This run uses the ASAP7 PDK with modified .lib files. The gates' delay, capacitance and power values were changed, so the results differ from those of the original ASAP7. The other PDK files (.lef, .gds, wire RC) are unchanged.

$ cat src/rtl/hazard_ctrl.sv
// rtl/hazard_ctrl.sv - forwarding, stall/flush and data-memory wait control for the 5-stage pipeline
module hazard_ctrl #(
   parameter int MEM_TIMEOUT = 255,
   parameter int CNT_W       = 16
) (
   input  logic             clk,
   input  logic             rst_n,
   input  logic [4:0]       RsD,
   input  logic [4:0]       RtD,
   input  logic [4:0]       RsE,
   input  logic [4:0]       RtE,
   input  logic [4:0]       WriteRegE,
   input  logic [4:0]       WriteRegM,
   input  logic [4:0]       WriteRegW,
   input  logic             RegWriteE,
   input  logic             RegWriteM,
   input  logic             RegWriteW,
   input  logic             MemtoRegE,
   input  logic             MemtoRegM,
   input  logic             BranchD,
   input  logic             TakenD,
   input  logic             MemReqM,
   input  logic             MemReady,
   output logic [1:0]       ForwardAE,
   output logic [1:0]       ForwardBE,
   output logic             ForwardAD,
   output logic             ForwardBD,
   output logic             StallF,
   output logic             StallD,
   output logic             StallE,
   output logic             StallM,
   output logic             FlushD,
   output logic             FlushE,
   output logic             FlushW,
   output logic             MemErr,
   output logic [CNT_W-1:0] StallCnt
);

   localparam int WAIT_W = (MEM_TIMEOUT < 1) ? 1 : $clog2(MEM_TIMEOUT + 1);
   localparam logic [WAIT_W-1:0] WAIT_MAX = WAIT_W'(MEM_TIMEOUT);

   typedef enum logic {IDLE = 1'b0, MEMWAIT = 1'b1} state_t;

   state_t            state;
   state_t            state_nxt;
   logic [WAIT_W-1:0] wait_cnt;
   logic [CNT_W-1:0]  stall_cnt;
   logic              mem_hold;
   logic              timeout;
   logic              lwstall;
   logic              brstall;

   function automatic logic [1:0] fwd_sel(input logic [4:0] src, input logic [4:0] wr_m,
                                          input logic [4:0] wr_w, input logic we_m,
                                          input logic we_w);
      if (src != 5'd0 && src == wr_m && we_m)
         return 2'b10;
      else if (src != 5'd0 && src == wr_w && we_w)
         return 2'b01;
      else
         return 2'b00;
   endfunction

   function automatic logic reads(input logic [4:0] dst, input logic [4:0] rs,
                                  input logic [4:0] rt);
      return (dst != 5'd0) && ((dst == rs) || (dst == rt));
   endfunction

   assign lwstall = MemtoRegE && RegWriteE && reads(WriteRegE, RsD, RtD);
   assign brstall = BranchD && ((RegWriteE && reads(WriteRegE, RsD, RtD)) ||
                                (MemtoRegM && RegWriteM && reads(WriteRegM, RsD, RtD)));
   assign timeout = (state == MEMWAIT) && !MemReady && (wait_cnt == WAIT_MAX);

   // mem_hold is the freeze condition for this cycle; the MemReady/timeout cycle releases
   always_comb begin
      mem_hold  = 1'b0;
      state_nxt = state;
      case (state)
         IDLE: begin
            mem_hold = MemReqM && !MemReady;
            if (mem_hold)
               state_nxt = MEMWAIT;
         end
         MEMWAIT: begin
            mem_hold = !MemReady && (wait_cnt != WAIT_MAX);
            if (!mem_hold)
               state_nxt = IDLE;
         end
         default: state_nxt = IDLE;
      endcase
   end

   always_comb begin
      ForwardAE = 2'b00;
      ForwardBE = 2'b00;
      ForwardAD = 1'b0;
      ForwardBD = 1'b0;
      StallF    = 1'b0;
      StallD    = 1'b0;
      StallE    = 1'b0;
      StallM    = 1'b0;
      FlushD    = 1'b0;
      FlushE    = 1'b0;
      FlushW    = 1'b0;
      MemErr    = 1'b0;
      if (!rst_n) begin
         FlushD = 1'b1;
         FlushE = 1'b1;
         FlushW = 1'b1;
      end else begin
         ForwardAE = fwd_sel(RsE, WriteRegM, WriteRegW, RegWriteM, RegWriteW);
         ForwardBE = fwd_sel(RtE, WriteRegM, WriteRegW, RegWriteM, RegWriteW);
         ForwardAD = (RsD != 5'd0) && (RsD == WriteRegM) && RegWriteM;
         ForwardBD = (RtD != 5'd0) && (RtD == WriteRegM) && RegWriteM;
         MemErr    = timeout;
         if (mem_hold) begin
            StallF = 1'b1;
            StallD = 1'b1;
            StallE = 1'b1;
            StallM = 1'b1;
            FlushW = 1'b1;
         end else if (lwstall || brstall) begin
            StallF = 1'b1;
            StallD = 1'b1;
            FlushE = 1'b1;
         end else begin
            FlushD = TakenD;
         end
      end
   end

   always_ff @(posedge clk or negedge rst_n) begin
      if (!rst_n) begin
         state     <= IDLE;
         wait_cnt  <= '0;
         stall_cnt <= '0;
      end else begin
         state <= state_nxt;
         if (state == IDLE)
            wait_cnt <= '0;
         else if (mem_hold)
            wait_cnt <= wait_cnt + WAIT_W'(1);
         if (StallF && stall_cnt != '1)
            stall_cnt <= stall_cnt + CNT_W'(1);
      end
   end

   assign StallCnt = stall_cnt;

endmodule
$ cat config.mk
export PLATFORM = asap7
export DESIGN_NAME = hazard_ctrl
export DESIGN_NICKNAME = d
export VERILOG_FILES = /design/src/rtl/hazard_ctrl.sv
export SDC_FILE = /design/constraint.sdc
export NUM_CORES = 1
export LEC_CHECK = 0
export BC_NLDM_LIB_FILES = /design/modified/asap7sc7p5t_AO_RVT_FF_nldm_211120.lib /design/modified/asap7sc7p5t_INVBUF_RVT_FF_nldm_220122.lib /design/modified/asap7sc7p5t_OA_RVT_FF_nldm_211120.lib /design/modified/asap7sc7p5t_SIMPLE_RVT_FF_nldm_211120.lib /design/modified/asap7sc7p5t_SEQ_RVT_FF_nldm_220123.lib
export BUFFER_PORTS_ARGS = -buffer_cell BUFx4_ASAP7_75t_R
export CORE_ASPECT_RATIO = 2
export CORE_MARGIN = 1
export CORE_UTILIZATION = 50
export CORNER = BC
export DETAILED_ROUTE_END_ITERATION = 7
export GPL_TIMING_DRIVEN = 0
export PLACE_DENSITY = 0.87
export SETUP_SLACK_MARGIN = 20.0
export SYNTH_ARGS = -nofsm -noshare
export SYNTH_HDL_FRONTEND = slang
export SYNTH_SLANG_ARGS = --single-unit
$ cat constraint.sdc
# times in ps, capacitances in fF
create_clock -name clk -period 287 [get_ports clk]
set_clock_uncertainty 20 [all_clocks]
set_input_delay 43.05 -clock clk [delete_from_list [all_inputs] [get_ports clk]]
set_output_delay 43.05 -clock clk [all_outputs]
set_load 2 [all_outputs]
$ cat asap7_excerpts/config.mk
# Excerpt of asap7/config.mk
# A value set with ?= is a default, which the design's own settings replace.
export DONT_USE_CELLS          = *x1p*_ASAP7* *xp*_ASAP7*
export DONT_USE_CELLS          += SDF* ICG*
export PLACE_DENSITY ?= 0.60
export MIN_ROUTING_LAYER       ?= M2
export MIN_CLK_ROUTING_LAYER   ?= M4
export MAX_ROUTING_LAYER       ?= M7
$ cat asap7_excerpts/tech.lef
# Excerpt of asap7/lef/asap7_tech_1x_201209.lef
LAYER M2
  TYPE ROUTING ;
  DIRECTION HORIZONTAL ;
  WIDTH 0.018 ;
  PITCH 0.045 0.036 ;
END M2
LAYER M3
  TYPE ROUTING ;
  DIRECTION VERTICAL ;
  PITCH 0.036 ;
  WIDTH 0.018 ;
END M3
LAYER M4
  TYPE ROUTING ;
  DIRECTION HORIZONTAL ;
  PITCH 0.048 ;
  WIDTH 0.024 ;
END M4
LAYER M5
  TYPE ROUTING ;
  DIRECTION VERTICAL ;
  PITCH 0.048 ;
  WIDTH 0.024 ;
END M5
LAYER M6
  TYPE ROUTING ;
  DIRECTION HORIZONTAL ;
  PITCH 0.064 ;
  WIDTH 0.032 ;
END M6
LAYER M7
  TYPE ROUTING ;
  DIRECTION VERTICAL ;
  PITCH 0.064 ;
  WIDTH 0.032 ;
  TYPE ROUTING ;
  DIRECTION VERTICAL ;
END M7
# Excerpt of asap7/lef/asap7sc7p5t_28_R_1x_220121a.lef
SITE asap7sc7p5t
  CLASS CORE ;
  SIZE 0.054 BY 0.270 ;
END asap7sc7p5t
$ cat asap7_excerpts/setRC.tcl
# Excerpt of asap7/setRC.tcl
# kohm/um and fF/um, for estimates until the routed wires are extracted.
set_layer_rc -layer M2 -resistance 4.62311E-02 -capacitance 1.84542E-01
set_layer_rc -layer M3 -resistance 3.63251E-02 -capacitance 1.53955E-01
set_layer_rc -layer M4 -resistance 2.03083E-02 -capacitance 1.89434E-01
set_layer_rc -layer M5 -resistance 1.93005E-02 -capacitance 1.71593E-01
set_layer_rc -layer M6 -resistance 1.18619E-02 -capacitance 1.76146E-01
set_layer_rc -layer M7 -resistance 1.25311E-02 -capacitance 1.47030E-01
set_wire_rc -signal -resistance 3.23151E-02 -capacitance 1.73323E-01
set_wire_rc -clock -resistance 5.13971E-02 -capacitance 1.44549E-01
$ cat asap7_excerpts/modified/cells.lib
/* modified .lib (not the original values) */
/* Excerpt of the modified library that the flow read. It holds, for a selection of cell families,
   the type with the most total area after synthesis of run 1. Some cells of the worst setup path
   after layout of run 1 are included. Delay tables are given for some arcs of that path, cut to the
   rows and columns near its slews and loads. Of an arc's conditions, only those that set its delay
   on the path are kept. Further tables are examples, with their first few index points only. All
   files have the units and conditions of the first. Other cells, attributes and tables are omitted.
   */
/* /design/modified/asap7sc7p5t_AO_RVT_FF_nldm_211120.lib (modified) */
library (asap7sc7p5t_AO_RVT_FF_nldm_211120) {
  delay_model : table_lookup;
  capacitive_load_unit (1,ff);
  leakage_power_unit : "1pW";
  time_unit : "1ps";
  voltage_unit : "1V";
  nom_voltage : 0.77;
  lu_table_template (delay_template_7x7_x1) {
    variable_1 : input_net_transition;
    variable_2 : total_output_net_capacitance;
  }
  cell (AO221x1_ASAP7_75t_R) {
    area : 0.1458;
    pin (Y) {
      direction : output;
      function : "(A1 * A2) + (B1 * B2) + (C)";
      timing () {
        related_pin : "C";
        timing_sense : positive_unate;
        timing_type : combinational;
        when : "(A1 * !A2 * B1 * !B2)";
        cell_fall (delay_template_7x7_x1) {
          index_1 ("5, 10, 20");
          index_2 ("0.72, 1.44");
          values ( \
            "18.2513, 20.4835", \
            "19.2297, 21.4699", \
            "21.1985, 23.4324" \
          );
        }
      }
    }
    pin (A1) {
      direction : input;
      capacitance : 0.43525;
    }
    pin (A2) {
      direction : input;
      capacitance : 0.406876;
    }
    pin (B1) {
      direction : input;
      capacitance : 0.473461;
    }
    pin (B2) {
      direction : input;
      capacitance : 0.446196;
    }
    pin (C) {
      direction : input;
      capacitance : 0.443562;
    }
  }
  cell (AOI21x1_ASAP7_75t_R) {
    area : 0.11664;
    leakage_power () {
      value : 40.3963;
    }
    pin (Y) {
      direction : output;
      function : "(!A1 * !B) + (!A2 * !B)";
    }
    pin (A1) {
      direction : input;
      capacitance : 1.02903;
    }
    pin (A2) {
      direction : input;
      capacitance : 0.904509;
    }
    pin (B) {
      direction : input;
      capacitance : 1.03054;
    }
  }
}
/* /design/modified/asap7sc7p5t_INVBUF_RVT_FF_nldm_220122.lib (modified) */
library (asap7sc7p5t_INVBUF_RVT_FF_nldm_211120) {
  lu_table_template (delay_template_7x7_x1) {
    variable_1 : input_net_transition;
    variable_2 : total_output_net_capacitance;
  }
  power_lut_template (power_template_7x7_x1) {
    variable_1 : input_transition_time;
    variable_2 : total_output_net_capacitance;
  }
  cell (BUFx6f_ASAP7_75t_R) {
    area : 0.1458;
    leakage_power () {
      value : 159.167;
    }
    pin (Y) {
      direction : output;
      function : "A";
      timing () {
        related_pin : "A";
        timing_sense : positive_unate;
        timing_type : combinational;
        cell_fall (delay_template_7x7_x1) {
          index_1 ("5, 10, 20");
          index_2 ("2.88, 5.76");
          values ( \
            "14.461, 16.4833", \
            "16.5727, 18.5803", \
            "20.3863, 22.425" \
          );
        }
      }
    }
    pin (A) {
      direction : input;
      capacitance : 1.02653;
    }
  }
  cell (INVx1_ASAP7_75t_R) {
    area : 0.04374;
    leakage_power () {
      value : 18.5912;
    }
    pin (Y) {
      direction : output;
      function : "!A";
      timing () {
        related_pin : "A";
        timing_sense : negative_unate;
        timing_type : combinational;
        cell_rise (delay_template_7x7_x1) {
          index_1 ("5, 10");
          index_2 ("0.72, 1.44");
          values ( \
            "5.66287, 7.81609", \
            "7.27438, 9.64965" \
          );
        }
      }
      internal_power () {
        related_pin : "A";
        rise_power (power_template_7x7_x1) {
          index_1 ("5, 10");
          index_2 ("0.72, 1.44, 2.88");
          values ( \
            "0.174848, 0.180077, 0.184368", \
            "0.168348, 0.171496, 0.174681" \
          );
        }
      }
    }
    pin (A) {
      direction : input;
      capacitance : 0.464927;
    }
  }
}
/* /design/modified/asap7sc7p5t_OA_RVT_FF_nldm_211120.lib (modified) */
library (asap7sc7p5t_OA_RVT_FF_nldm_211120) {
  lu_table_template (delay_template_7x7_x1) {
    variable_1 : input_net_transition;
    variable_2 : total_output_net_capacitance;
  }
  cell (OA211x2_ASAP7_75t_R) {
    area : 0.11664;
    leakage_power () {
      value : 39.5532;
    }
    pin (Y) {
      direction : output;
      function : "(A1 * B * C) + (A2 * B * C)";
      timing () {
        related_pin : "A1";
        timing_sense : positive_unate;
        timing_type : combinational;
        cell_rise (delay_template_7x7_x1) {
          index_1 ("5, 10");
          index_2 ("1.44, 2.88");
          values ( \
            "16.2616, 18.6845", \
            "17.4541, 19.7967" \
          );
        }
      }
    }
    pin (A1) {
      direction : input;
      capacitance : 0.476226;
    }
    pin (A2) {
      direction : input;
      capacitance : 0.501969;
    }
    pin (B) {
      direction : input;
      capacitance : 0.384575;
    }
    pin (C) {
      direction : input;
      capacitance : 0.39359;
    }
  }
}
/* /design/modified/asap7sc7p5t_SIMPLE_RVT_FF_nldm_211120.lib (modified) */
library (asap7sc7p5t_SIMPLE_RVT_FF_nldm_250407) {
  lu_table_template (delay_template_7x7) {
    variable_1 : input_net_transition;
    variable_2 : total_output_net_capacitance;
  }
  power_lut_template (power_template_7x7) {
    variable_1 : input_transition_time;
    variable_2 : total_output_net_capacitance;
  }
  cell (AND3x1_ASAP7_75t_R) {
    area : 0.08748;
    cell_leakage_power : 27.0826;
    leakage_power () {
      value : 27.0826;
    }
    pin (Y) {
      direction : output;
      function : "(A * B * C)";
      timing () {
        related_pin : "A";
        timing_sense : positive_unate;
        timing_type : combinational;
        cell_rise (delay_template_7x7) {
          index_1 ("5, 10, 20");
          index_2 ("0.72, 1.44, 2.88");
          values ( \
            "14.2706, 16.59, 20.5504", \
            "15.4083, 17.7147, 21.669", \
            "17.6635, 19.982, 23.9487" \
          );
        }
      }
    }
    pin (A) {
      direction : input;
      capacitance : 0.659855;
    }
    pin (B) {
      direction : input;
      capacitance : 0.618571;
    }
    pin (C) {
      direction : input;
      capacitance : 0.651871;
    }
  }
  cell (NAND2x1_ASAP7_75t_R) {
    area : 0.08748;
    cell_leakage_power : 36.5114;
    leakage_power () {
      value : 36.5114;
    }
    pin (Y) {
      direction : output;
      function : "(!A) + (!B)";
      timing () {
        related_pin : "A";
        timing_sense : negative_unate;
        timing_type : combinational;
        cell_rise (delay_template_7x7) {
          index_1 ("5, 10, 20");
          index_2 ("0.72, 1.44, 2.88");
          values ( \
            "5.58356, 7.02518, 9.8275", \
            "6.76367, 8.2139, 11.0353", \
            "8.8519, 10.5774, 13.5101" \
          );
        }
      }
    }
    pin (A) {
      direction : input;
      capacitance : 0.722917;
    }
    pin (B) {
      direction : input;
      capacitance : 0.723969;
    }
  }
  cell (NOR2x1_ASAP7_75t_R) {
    area : 0.08748;
    cell_leakage_power : 21.1015;
    leakage_power () {
      value : 21.1015;
    }
    pin (Y) {
      direction : output;
      function : "(!A * !B)";
    }
    pin (A) {
      direction : input;
      capacitance : 0.904235;
    }
    pin (B) {
      direction : input;
      capacitance : 0.916478;
    }
  }
  cell (NOR3x1_ASAP7_75t_R) {
    area : 0.16038;
    pin (Y) {
      direction : output;
      function : "(!A * !B * !C)";
      timing () {
        related_pin : "A";
        timing_sense : negative_unate;
        timing_type : combinational;
        cell_rise (delay_template_7x7) {
          index_1 ("10, 20");
          index_2 ("1.44, 2.88");
          values ( \
            "8.3338, 11.5969", \
            "10.2881, 14.03" \
          );
        }
      }
    }
    pin (A) {
      direction : input;
      capacitance : 1.19124;
    }
    pin (B) {
      direction : input;
      capacitance : 1.15909;
    }
    pin (C) {
      direction : input;
      capacitance : 1.12648;
    }
  }
  cell (OR4x1_ASAP7_75t_R) {
    area : 0.10206;
    pin (Y) {
      direction : output;
      function : "(A) + (B) + (C) + (D)";
      timing () {
        related_pin : "A";
        timing_sense : positive_unate;
        timing_type : combinational;
        cell_fall (delay_template_7x7) {
          index_1 ("10, 20, 40");
          index_2 ("0.72, 1.44, 2.88");
          values ( \
            "18.6543, 21.0149, 24.8678", \
            "20.8721, 23.2213, 27.0703", \
            "24.8716, 27.3035, 31.2217" \
          );
        }
      }
    }
    pin (A) {
      direction : input;
      capacitance : 0.538683;
    }
    pin (B) {
      direction : input;
      capacitance : 0.503189;
    }
    pin (C) {
      direction : input;
      capacitance : 0.502114;
    }
    pin (D) {
      direction : input;
      capacitance : 0.516963;
    }
  }
  cell (OR5x1_ASAP7_75t_R) {
    area : 0.11664;
    cell_leakage_power : 39.3262;
    leakage_power () {
      value : 39.3262;
    }
    pin (Y) {
      direction : output;
      function : "(A) + (B) + (C) + (D) + (E)";
    }
    pin (A) {
      direction : input;
      capacitance : 0.465219;
    }
    pin (B) {
      direction : input;
      capacitance : 0.428432;
    }
    pin (C) {
      direction : input;
      capacitance : 0.426789;
    }
    pin (D) {
      direction : input;
      capacitance : 0.427122;
    }
    pin (E) {
      direction : input;
      capacitance : 0.460552;
    }
  }
  cell (TIEHIx1_ASAP7_75t_R) {
    area : 0.04374;
    cell_leakage_power : 0.397829;
    leakage_power () {
      value : 0.397829;
    }
    pin (H) {
      direction : output;
      function : "1";
    }
  }
  cell (XNOR2x2_ASAP7_75t_R) {
    area : 0.16038;
    cell_leakage_power : 111.143;
    leakage_power () {
      value : 111.143;
    }
    pin (Y) {
      direction : output;
      function : "(A * B) + (!A * !B)";
      timing () {
        related_pin : "A";
        timing_sense : non_unate;
        timing_type : combinational;
        cell_rise (delay_template_7x7) {
          index_1 ("5, 10, 20");
          index_2 ("1.44, 2.88, 5.76");
          values ( \
            "26.7485, 29.6735, 34.9248", \
            "28.239, 31.1709, 36.417", \
            "30.8476, 33.7758, 39.0354" \
          );
        }
      }
      internal_power () {
        related_pin : "B";
        rise_power (power_template_7x7) {
          index_1 ("5, 10, 20");
          index_2 ("1.44, 2.88");
          values ( \
            "2.05002, 2.08237", \
            "2.03043, 2.06085", \
            "2.01856, 2.04958" \
          );
        }
      }
    }
    pin (A) {
      direction : input;
      capacitance : 0.833325;
    }
    pin (B) {
      direction : input;
      capacitance : 0.781042;
    }
  }
}
/* /design/modified/asap7sc7p5t_SEQ_RVT_FF_nldm_220123.lib (modified) */
library (asap7sc7p5t_SEQ_RVT_FF_nldm_220123) {
  lu_table_template (delay_template_7x7) {
    variable_1 : input_net_transition;
    variable_2 : total_output_net_capacitance;
  }
  power_lut_template (passive_power_template_7x1) {
    variable_1 : input_transition_time;
  }
  cell (DFFASRHQNx1_ASAP7_75t_R) {
    area : 0.37908;
    leakage_power () {
      value : 78.1751;
    }
    pin (QN) {
      direction : output;
      function : "IQN";
      timing () {
        related_pin : "CLK";
        timing_sense : non_unate;
        timing_type : rising_edge;
        cell_fall (delay_template_7x7) {
          index_1 ("20, 40");
          index_2 ("1.44, 2.88");
          values ( \
            "56.8629, 64.8959", \
            "62.1293, 70.1506" \
          );
        }
      }
    }
    pin (CLK) {
      direction : input;
      capacitance : 0.513215;
      internal_power () {
        when : "(!D * !RESETN * !SETN * !QN)";
        rise_power (passive_power_template_7x1) {
          index_1 ("5, 10, 20");
          values ( \
            "0.34119, 0.336253, 0.331471" \
          );
        }
      }
    }
    pin (D) {
      direction : input;
      capacitance : 0.635898;
    }
    pin (RESETN) {
      direction : input;
      capacitance : 0.818967;
    }
    pin (SETN) {
      direction : input;
      capacitance : 1.18775;
    }
    ff (IQN,IQNN) {
      clear : "!SETN";
      clocked_on : "CLK";
      next_state : "!D";
      preset : "!RESETN";
    }
  }
}
(results with the modified .lib)
## Yosys cells after proc, flatten, opt, wreduce, memory -nomap -nowiden

Index checks and enable logic that the tools add are counted.

| word-level totals | value |
|---|---|
| register bits after elaboration | 25 |
| logic and storage cells | 82 |
| output and inout port bits | 30 |
| input bits | 46 |

| cells by class | value |
|---|---|
| equality and inequality tests | 14 |
| reduce and logical (&&, ||, !) cells | 36 |
| mux-type cells | 26 |
| $add $sub $neg | 2 |
| bitwise gates (word level) | 1 |

Operators by type and width:

| kind | count |
|---|---|
| 5-bit == test | 10 |
| 5-bit nonzero test | 6 |
| 1-bit logical AND | 25 |
| 1-bit 2-to-1 mux | 18 |
| 16-bit by 1-bit adder with 16-bit output, second input constant | 1 |
| 8-bit 2-to-1 mux | 2 |
| 16-bit inequality test, second input constant | 1 |
| 8-bit by 1-bit adder with 8-bit output, second input constant | 1 |
| 8-bit == test, second input constant | 1 |
| 2-bit 2-to-1 mux | 4 |
| 8-bit inequality test, second input constant | 1 |
| 1-bit logical OR | 4 |
| 1-bit one-hot mux with 2 select lines | 2 |
| 2-bit by 1-bit inequality test with 1-bit output, second input constant | 1 |
| 1-bit zero test | 1 |
| 1-bit NOT | 1 |

## Logic depth before layout (Yosys ltp)

Gate-level depths: netlist of run 1.

| logic depth | value |
|---|---|
| depth in word-level cells | 11 |
| gate-level depth with buffers | 9 |
| depth with buffers taken out | 6 |

## Least setup slack after synthesis of run 1

OpenSTA, ideal clock, no wires.

| path | value |
|---|---|
| path kind | reg2out |
| from | register state |
| to | output StallF |
| required time | 224.0 ps |
| buffers on the path | 3 |
| data arrival time | 194.8 ps |
| cell stages (with the launch flop) | 8 |
| slack | 29.1 ps |
| cells stage by stage | DFFASRHQNx1 > INVx1 > OAI21x1 > NOR3x1 > AO221x1 > BUFx6f > BUFx12f > BUFx2 |

| on the way | value |
|---|---|
| cells in the longest elaborated chain, start to end | 4 |

RTL lines:

| item | line | source |
|---|---|---|
| start, declared | 44 | `state_t state;` |
| start signal, assigned | 138 | `state <= state_nxt;` |
| 1-bit NOT | 78 | `case (state)` |
| 1-bit one-hot mux with 2 select lines * | 78 |  |
| 1-bit 2-to-1 mux * (2 in a row) | n/a |  |
| end, declared | 28 | `output logic StallF,` |

Every way passes the cells marked *; elsewhere a longest branch is shown, timed or not.

## Final worst setup path of run 1

| path | value |
|---|---|
| from | register state |
| to | output StallF |

| on the way | value |
|---|---|
| cells in the longest elaborated chain, start to end | 4 |

RTL lines:

| item | line | source |
|---|---|---|
| 1-bit NOT | 78 |  |
| 1-bit one-hot mux with 2 select lines * | 78 |  |
| 1-bit 2-to-1 mux * | 116 | `if (mem_hold) begin` |
| 1-bit 2-to-1 mux * | 106 | `if (!rst_n) begin` |

Marked as above.

## Use of the excerpt's cells after synthesis of run 1

Instances and area:

| library cell | count | area (um^2) |
|---|---|---|
| DFFASRHQNx1 | 25 | 9.477 |
| XNOR2x2 | 40 | 6.415 |
| INVx1 | 32 | 1.400 |
| AND3x1 | 15 | 1.312 |
| OR5x1 | 8 | 0.933 |
| NOR2x1 | 7 | 0.612 |
| BUFx6f | 4 | 0.583 |
| OA211x2 | 5 | 0.583 |
| NAND2x1 | 6 | 0.525 |
| OR4x1 | 5 | 0.510 |
| AOI21x1 | 4 | 0.467 |
| NOR3x1 | 2 | 0.321 |
| AO221x1 | 1 | 0.146 |
| TIEHIx1 | 1 | 0.044 |
| other types (18) | 61 | 7.057 |
| total | 216 | 30.385 |

## Cell delays on the worst setup path of the routed design of run 1

Extracted parasitics: loads include the wires, and delays are computed at the effective capacitance, not at the whole load.

| launch | value |
|---|---|
| path kind | reg2out |
| launch clock arrival | 49.5 ps |

Arcs:

| library cell | pins | edge in and out | wire delay to the input (ps) | input transition (ps) | fanout | output load (fF) | arc delay (ps) |
|---|---|---|---|---|---|---|---|
| DFFASRHQNx1 | CLK -> QN | rise -> fall | 0.0 | 23.8 | 3 | 2.16 | 61.8 |
| OR4x1 | A -> Y | fall -> fall | 0.2 | 29.9 | 1 | 1.40 | 25.0 |
| NOR3x1 | A -> Y | fall -> rise | 0.1 | 11.3 | 2 | 2.09 | 10.0 |
| NOR3x1 | A -> Y | rise -> fall | 0.3 | 15.7 | 2 | 1.25 | 9.0 |
| AO221x1 | C -> Y | fall -> fall | 0.1 | 15.0 | 1 | 1.21 | 21.7 |
| BUFx6f | A -> Y | fall -> fall | 0.1 | 9.8 | 2 | 2.71 | 16.3 |
| BUFx12f | A -> Y | fall -> fall | 0.2 | 7.0 | 5 | 4.40 | 15.4 |
| BUFx6f | A -> Y | fall -> fall | 0.4 | 7.2 | 1 | 1.42 | 14.4 |
| BUFx6f | A -> Y | fall -> fall | 0.2 | 5.6 | 1 | 2.23 | 14.2 |

| at the end point | value |
|---|---|
| data arrival time | 239.2 ps |
| required time | 224.0 ps |
| slack | -15.2 ps |

(results with the modified .lib)
==> results.cfg, run 1 <==
[sta]
rsz0062_at_grt = yes
finalHoldViolations = 0
finalSetupTns_ps = -35.1
tightest_slew_ps = 101
fin_crit_ps = 302
fin_crit_sh_pct = 105
slew_headroom_pct = 68.4
clock.fmax_ghz = 3.31
drv_slew = 0
setup_ws_ps = -15.2
setup_viol = 3

[pwr]
switchingPower_uw = 174
clkPwrFrac_pct = 13.7
p_comb_share_pct = 56.5
p_per_area_mw_per_mm2 = 14300
power.leakage_nw = 16.5
p_int_uw = 451
pwr-share-seq_pct = 29.8
finalPower_uw = 624
vdd.ir_drop.worst_mv = 8.88
switching_share_pct = 27.8

[cts]
cts_max_path_buffers = 2
numCtsBuffers = 3
clockRootBuffer = BUFx4
cts_tree = done
insertion_delay_ps = 50
clk_pin_slew_ps = 24
cts_num_sinks = 25
htreeDepth = 1

[finish]
final_common_cell = BUFx4
areaGrowthSynthToFinish_pct = 43.7
diodes = 0
layout-drive-gt1-share_pct = 51.3
post-route-util_pct = 74.1
final_cell_mix = BUFx4, XNOR2x2, INVx1
final_cells = 415
finalNetCount = 382

[floorplanning]
die-area_um2 = 97.8
die_x_um = 7.51
initial_utilization_pct = 51.6
core_area_um2 = 58.9
rows = 40
die_h_um = 13.0
ios = 76

[global_route]
grt_pass1_wl_um = 1120
grt-ovfl-total = 0
globalRouteTotalUtil_pct = 8.81
grt_pass1_vias = 2548
grt_max_degree = 26

[drt]
wirelength_um = 688
dr.first_iter.drc_count = 27
via_per_inst = 5.80
wl_m3_um = 410
m2_length_um = 170
vias = 2407
routed-wl-m4_um = 71
ant_nets = 0
drtPass1Iterations = 3
avgRoutedWirePerCell_um = 1.66
drc_errors = 0

[setup_path]
crit_path_top_delay_cell = DFFASRHQNx1
critPathLaunchType = flop
critPathTopFamily = flip-flops
slowest_delay_ps = 62
rr_worst_depth = 9
r2r_start = wait_cnt[1]
reg2reg_to = wait_cnt[6]
path_max_fanout = 5
cp_common_cell = BUFx6f
crit_buf_inv = 4
crit_chain = OR4x1 -> NOR3x1 -> NOR3x1 -> AO221x1 -> BUFx6f -> BUFx12f -> BUFx6f -> BUFx6f
ff2ff_setup_slack_ps = 24
worstSetupPathType = flop to primary output
critPathCaptureType = primary output
cp.arrival_ps = 239
cp.required_ps = 224

[worst_hold_path]
hold_end = wait_cnt[1]
min_path_cells = 4
min_path_type = primary input to flop
hp-start = MemReqM

[place]
gp_congestion = 0.553
portBuffers = 74
dpl.hpwl_um = 578
dp.cells = 394
dp_slack_ps = -11.5

[logic_synthesis]
ys_warn_count = 1
ys_types = 32
synthArstFlopShare_pct = 100
synth_top_flop_cell = DFFASRHQNx1
ys_seq_area_share_pct = 31.2
syn_area_per_cell_um2 = 0.141
ys_ff_latch = 25
netlist_area_um2 = 30.4
syn_inst = 216

[run]
maxCapViolCount = 0

[status]
status = finished with violations
violations = setup timing
## worst reg2reg max path: cells and delay by family, from the launching register on
kind / cells / stage delay [ps]
xor gates and xnor gates: 1 / 31
buffers and inverters: 3 / 50
DFF: 1 / 59
and+or+nand+nor: 5 / 90
## sequential cells by signal, summed over array words and instances, names as in the netlist
| name | cells |
|---|---|
| wait_cnt | 8 |
| StallCnt | 16 |
| state | 1 |
## repair_timing
| item | 4_1_cts | 5_1_grt |
|---|---|---|
| pin swaps | 2 | 2 |
| gates resized for setup | 16 | 4 |
| endpoints found under the hold margin | 25 | 0 |
| hold buffers | 1 | 0 |
| setup buffers | 12 | 4 |
| setup endpoints to repair | 7 | 8 |
## metrics by stage
step           instance area (µm²)  hold slack [ps]
6_report                      43.7             3.85
5_1_grt                       43.7             3.47
4_1_cts                       43.2             3.56
3_5_place_dp                  41.3             27.0
3_3_place_gp                  41.3             26.1
2_1_floorplan                 31.4             1.58
## cell type report
type / count / area [µm²]
flip-flops and latches: 25 / 9.48
clock buffers: 4 / 0.394
inverters: 32 / 1.41
multi-input cells: 151 / 18.5
repair buffers: 91 / 9.35
well taps: 80 / 2.33
fillers: 297 / 15.2
plain buffers: 7 / 1.14
tie cells: 25 / 1.09
## synthesized netlist by cell type, types with 6 or more instances
cell,instances,area share (%)
AND2x2,9,2.6
AND3x1,15,4.3
AND4x1,7,2.4
AND5x1,7,2.7
DFFASRHQNx1,25,31
INVx1,32,4.6
NAND2x1,6,1.7
NOR2x1,7,2.0
OR3x1,6,1.7
OR5x1,8,3.1
XNOR2x2,40,21
## worst max path at each step
stage,start,to,slack [ps],cells after the start
5_1_grt,state,StallF,-21,8
3_5_place_dp,WriteRegM[4],StallF,-11,9
3_3_place_gp,WriteRegM[4],StallF,-10,9
2_1_floorplan,state,StallF,29,7
6_report,state,StallF,-15,8
4_1_cts,state,StallF,-18,8
## per-layer routing
layer | share of wire [%] | up-vias | GRT usage (%)
M1 | - | 950 | -
M2 | 25 | 1272 | 12.9
M3 | 60 | 155 | 22.0
M4 | 10 | 30 | 3.79
M5 | 4.9 | 0 | 3.49
M6 | 0 | 0 | 0
M7 | 0 | - | 0
## power by group through the flow
stage	registers, mW	clock network (mW)	logic (mW)
floorplan	0.184	0	0.210
global placement	0.189	0	0.339
detailed placement	0.190	0	0.342
CTS	0.186	0.0859	0.352
global route	0.189	0.0887	0.363
finish	0.186	0.0857	0.353
## kinds of logic (layout without fill, tap and decap cells)
group | Yosys count | count (layout) | share of synthesized area, %
buf+inv | 39 | 134 | 7.87
compound gates | 25 | 25 | 9.60
simple gates | 79 | 79 | 26.2
other cells | 1 | 25 | 0.144
flops | 25 | 25 | 31.2
xor+xnor | 47 | 47 | 25.0
Note: power is estimated with default switching activity, not from simulation.
==> run 2: changes to the inputs <==
--- a/config.mk
+++ b/config.mk
@@ -7,7 +7,6 @@
 export LEC_CHECK = 0
 export BC_NLDM_LIB_FILES = /design/modified/asap7sc7p5t_AO_RVT_FF_nldm_211120.lib /design/modified/asap7sc7p5t_INVBUF_RVT_FF_nldm_220122.lib /design/modified/asap7sc7p5t_OA_RVT_FF_nldm_211120.lib /design/modified/asap7sc7p5t_SIMPLE_RVT_FF_nldm_211120.lib /design/modified/asap7sc7p5t_SEQ_RVT_FF_nldm_220123.lib
 export BUFFER_PORTS_ARGS = -buffer_cell BUFx4_ASAP7_75t_R
-export CORE_ASPECT_RATIO = 2
 export CORE_MARGIN = 1
 export CORE_UTILIZATION = 50
 export CORNER = BC
@@ -15,6 +14,7 @@
 export GPL_TIMING_DRIVEN = 0
 export PLACE_DENSITY = 0.87
 export SETUP_SLACK_MARGIN = 20.0
+export SKIP_CTS_REPAIR_TIMING = 1
 export SYNTH_ARGS = -nofsm -noshare
 export SYNTH_HDL_FRONTEND = slang
 export SYNTH_SLANG_ARGS = --single-unit
==> constraint.sdc (replaced) <==
# times in ps, capacitances in fF
create_clock -name clk -period 360 [get_ports clk]
set_clock_uncertainty 20 [all_clocks]
set_input_delay 54 -clock clk [delete_from_list [all_inputs] [get_ports clk]]
set_output_delay 54 -clock clk [all_outputs]
set_load 2 [all_outputs]
(results with the modified .lib)
==> run 2 against run 1 <==
  * The flow now finishes without violations
  * Sequential cell count did not move
  * Critical path depth unchanged
  * Wire length shrank 9.7%
  * Setup slack better by 44 ps
  * Critical endpoint unchanged
  * Critical path type unchanged
==> results.cfg, run 2 (synthesis gave the netlist of run 1 again) <==
[cts]
clockRootBuffer = BUFx2
numCtsBuffers = 3
clk_pin_slew_ps = 37
htreeDepth = 1
insertion_delay_ps = 45
cts_max_path_buffers = 2
cts_num_sinks = 25
cts_tree = done

[finish]
final_area_um2 = 42.3
finalNetCount = 381
final_cell_mix = BUFx4, XNOR2x2, INVx1
n_fill_cell = 283
diodes = 0
layout-drive-gt1-share_pct = 51.2
areaGrowthSynthToFinish_pct = 39.3
final_common_cell = BUFx4
largest_register_ffs = 16
final_cells = 390

[setup_path]
reg2reg_to = StallCnt[3]
critPathLaunchType = flop
cp.required_ps = 286
crit_path_top_delay_cell = DFFASRHQNx1
cp_common_cell = NOR3x1
slowest_delay_ps = 69
path_max_fanout = 9
crit_cells = 8
rr_worst_depth = 7
r2r_start = StallCnt[4]
crit_chain = OR4x1 -> NOR3x1 -> NOR3x1 -> AO221x1 -> BUFx6f -> BUFx12f -> BUFx2 -> BUFx4
critPathCaptureType = primary output
worstSetupPathType = flop to primary output
ff2ff_setup_slack_ps = 102
crit_buf_inv = 4
cp.arrival_ps = 257
critPathTopFamily = buffers and inverters
crit_start = state
crit_end = StallF

[sta]
tightest_slew_ps = 59.9
fin_crit_ps = 331
slew_headroom_pct = 81.3
whs_ps = 3.44
drv_slew = 0
finalSetupTns_ps = 0
rsz0062_at_grt = no
finalHoldViolations = 0
setup_viol = 0
fin_crit_sh_pct = 91.9
clock.fmax_ghz = 3.02

[place]
gp_congestion = 0.530
dpl.hpwl_um = 520
dp.cells = 370
portBuffers = 74
placed_cell_area_um2 = 40.6

[floorplanning]
rows = 28
core_area_um2 = 58.4
ios = 76
die_h_um = 9.80
die_x_um = 9.80
die-area_um2 = 95.9
initial_utilization_pct = 52.0

[status]
status = finished clean

[drt]
avgRoutedWirePerCell_um = 1.59
wirelength_um = 621
drtPass1Iterations = 4
dr.first_iter.drc_count = 34
vias = 2351
drc_errors = 0
via_per_inst = 6.03
ant_nets = 0

[global_route]
grt-ovfl-total = 0
globalRouteTotalUtil_pct = 8.03
grt_max_degree = 29
grt_pass1_vias = 2335
grt_pass1_wl_um = 1030

[run]
maxCapViolCount = 0

[pwr]
vdd.ir_drop.worst_mv = 3.14
power.leakage_nw = 16.1
finalPower_uw = 478
p_per_area_mw_per_mm2 = 11300

[worst_hold_path]
min_path_type = primary input to asynchronous set/reset pin
[run 2: metal layers]
layer	vias to the layer above	GRT usage [%]	wire, µm
M1	951	-	-
M2	1213	16.3	212
M3	146	15.7	302
M4	41	4.06	76
M5	0	3.32	30
M6	0	0	0
M7	-	0	0
[run 2: power by group]
part	total, mW	internal [mW]	switching, mW	leakage (nW)
sequential	0.148	0.125	0.0227	1.16
combinational	0.275	0.192	0.0832	14.8
clock	0.0549	0.0246	0.0303	0.119
[run 2: cell type report]
type                       instances  area, µm²  share of cell area, %
buffer                             7      0.991                   2.34
clock buffer                       4      0.306                  0.723
inverter                          32       1.43                   3.37
multi-input combinational        151       18.5                   43.6
sequential                        25       9.48                   22.4
tap                               56       1.63                   3.86
tie                               25       1.09                   2.58
timing repair buffer              90       8.94                   21.1
[run 2: how the worst min path moves through the flow]
stage	to	slack (ps)	cells past startpoint
floorplan	StallCnt[0]	13	0
finish	StallCnt[11]	3	2
global route	StallCnt[11]	2	2
global placement	wait_cnt[7]	26	1
CTS	StallCnt[11]	-11	1
detailed placement	wait_cnt[7]	27	1
[run 2: through the flow]
step	setup WS [ps]	util [%]
after global routing	19.8	72.5
after global placement	40.9	69.6
after floorplan	86.2	-
after CTS	6.23	70.1
after detailed placement	40.6	69.6
final	29.0	72.5
==> run 3: changes to the inputs <==
--- a/config.mk
+++ b/config.mk
@@ -5,6 +5,7 @@
 export SDC_FILE = /design/constraint.sdc
 export NUM_CORES = 1
 export LEC_CHECK = 0
+export ABC_AREA = 1
 export BC_NLDM_LIB_FILES = /design/modified/asap7sc7p5t_AO_RVT_FF_nldm_211120.lib /design/modified/asap7sc7p5t_INVBUF_RVT_FF_nldm_220122.lib /design/modified/asap7sc7p5t_OA_RVT_FF_nldm_211120.lib /design/modified/asap7sc7p5t_SIMPLE_RVT_FF_nldm_211120.lib /design/modified/asap7sc7p5t_SEQ_RVT_FF_nldm_220123.lib
 export BUFFER_PORTS_ARGS = -buffer_cell BUFx4_ASAP7_75t_R
 export CORE_MARGIN = 1
@@ -12,7 +13,8 @@
 export CORNER = BC
 export DETAILED_ROUTE_END_ITERATION = 7
 export GPL_TIMING_DRIVEN = 0
-export PLACE_DENSITY = 0.87
+export PLACE_DENSITY = 0.84
+export REMOVE_ABC_BUFFERS = 1
 export SETUP_SLACK_MARGIN = 20.0
 export SKIP_CTS_REPAIR_TIMING = 1
 export SYNTH_ARGS = -nofsm -noshare
(results with the modified .lib)
==> run 3 against run 2 <==
  * Utilization decreased by 8.2 points
  * Wire length up 27%
  * Total power shrank 32%
  * Maximum frequency rose by 0.19%
  * Hold slack improved by 1.5 ps
  * Critical path depth grew 1
  * Critical endpoint unchanged
==> results.cfg, run 3 <==
[status]
status = finished clean

[logic_synthesis]
netlist_area_um2 = 42.3
syn_inst = 349
synth_common_cells = NAND2x1, INVx1, DFFASRHQNx1, NAND3x1, NOR2x1
ys_warn_count = 1
synthTopCellsByArea = DFFASRHQNx1, NAND2x1, NAND3x1, INVx1, NOR2x1
ys_seq_area_share_pct = 22.4
synthArstFlopShare_pct = 100
synth_area_leader_cell = DFFASRHQNx1
yosysMostFrequentCell = NAND2x1
syn_area_per_cell_um2 = 0.121
yosysTopAreaCellShare_pct = 22.4
synth_top_flop_cell = DFFASRHQNx1
ys_ff_latch = 25
ys_types = 35

[global_route]
grt_max_degree = 39
globalRouteTotalUtil_pct = 7.93
grt_pass1_wl_um = 1330
grt_pass1_vias = 3181
grt-ovfl-total = 0

[drt]
drc_errors = 0
avgRoutedWirePerCell_um = 1.55
ant_nets = 0
wirelength_um = 790
dr.first_iter.drc_count = 43
via_per_inst = 6.13
vias = 3130
drtPass1Iterations = 2

[sta]
slew_headroom_pct = 69.6
rsz0062_at_grt = no
tightest_slew_ps = 97.2
setup_viol = 0
clock.fmax_ghz = 3.03
setup_ws_ps = 29.6
whs_ps = 4.96
drv_slew = 0
fin_crit_ps = 330
finalSetupTns_ps = 0
fin_crit_sh_pct = 91.8
finalHoldViolations = 0

[finish]
final_common_cell = NAND2x1
finalNetCount = 492
final_area_um2 = 52.3
final_cells = 511
largest_register_ffs = 16
diodes = 0
final_cell_mix = NAND2x1, BUFx4, INVx1
layout-drive-gt1-share_pct = 32.4
areaGrowthSynthToFinish_pct = 23.7
post-route-util_pct = 64.3

[setup_path]
r2r_start = StallCnt[0]
worstSetupPathType = flop to primary output
critPathLaunchType = flop
critPathCaptureType = primary output
rr_worst_depth = 9
cp.arrival_ps = 256
path_max_fanout = 18
cp.required_ps = 286
reg2reg_to = StallCnt[12]
ff2ff_setup_slack_ps = 128

[place]
dp.cells = 505
dpl.hpwl_um = 659
portBuffers = 75
gp_congestion = 0.517
placed_cell_area_um2 = 51.8
dp_slack_ps = 73.6

[pwr]
vdd.ir_drop.worst_mv = 2.14
finalPower_uw = 323
power.leakage_nw = 16.4
p_per_area_mw_per_mm2 = 6190

[cts]
clk_pin_slew_ps = 39
clockRootBuffer = BUFx2
htreeDepth = 1
cts_max_path_buffers = 2
numCtsBuffers = 3
cts_num_sinks = 25
cts_tree = done
insertion_delay_ps = 45

[floorplanning]
initial_utilization_pct = 52.0
rows = 33
die_h_um = 11.2
die_x_um = 11.2
die-area_um2 = 125
ios = 76
core_area_um2 = 81.3

[worst_hold_path]
min_path_type = primary input to asynchronous set/reset pin

[run]
maxCapViolCount = 0
[run 3: cell count changes in the layout (fill, tap and decap cells not counted), moves of 6 or more]
cell,change
INVx1,+29
NAND2x1,+89
AND5x1,-6
NAND3x1,+24
OAI21x1,+6
NOR2x1,+16
XOR2x2,+8
OA21x2,+7
AND3x1,-9
XNOR2x2,-29
BUFx3,-14
NAND2x2,+12
[run 3: cells by family (layout without fill, tap and decap cells)]
kind of cell	Yosys count	count (layout)	share of synthesized area [%]
compound gates	33	33	8.76
xor+xnor	23	23	8.73
buf+inv	72	144	9.42
flops	25	25	22.4
other cells	1	25	0.103
simple gates	195	195	50.6
[run 3: where the power goes]
group	leakage (nW)	internal (mW)	total, mW	switching, mW
Clock	0.119	0.0247	0.0563	0.0317
Sequential	1.06	0.0780	0.0868	0.00880
Combinational	15.3	0.116	0.180	0.0640
[run 3: metal layers]
metal  global-route usage [%]  wire length (µm)  up-vias
M7                          0                 0        -
M6                          0                 0        0
M5                       2.46                36        0
M4                       1.85                82       40
M3                       16.8               397      189
M2                       17.3               274     1649
M1                          -                 -     1252
[run 3: worst max-delay path by stage]
stage | from | endpoint | slack, ps | cells after the start
6_report | wait_cnt[0] | StallF | 30 | 9
5_1_grt | wait_cnt[0] | StallF | 20 | 9
4_1_cts | state | StallF | 16 | 7
3_5_place_dp | state | StallF | 74 | 7
3_3_place_gp | state | StallD | 76 | 7
2_1_floorplan | state | StallD | 127 | 6
[run 3: worst max-delay path, cell delays in order, from the launching register on]
cell and delay, ps:
DFFASRHQNx1 68, NOR2x1 17, INVx1 13, NOR2x1 11
NAND2x1 8, NAND2x2 12, INVx5 11, NAND2x2 6
NAND2x2 21, BUFx4 36
[run 3: final cells by class]
class / count / area, µm²
tie: 25 / 1.09
inverter: 63 / 2.89
multi-input combinational: 251 / 28.8
tap: 66 / 1.92
timing repair buffer: 77 / 7.81
clock buffer: 4 / 0.306
fill: 449 / 29.0
sequential: 25 / 9.48
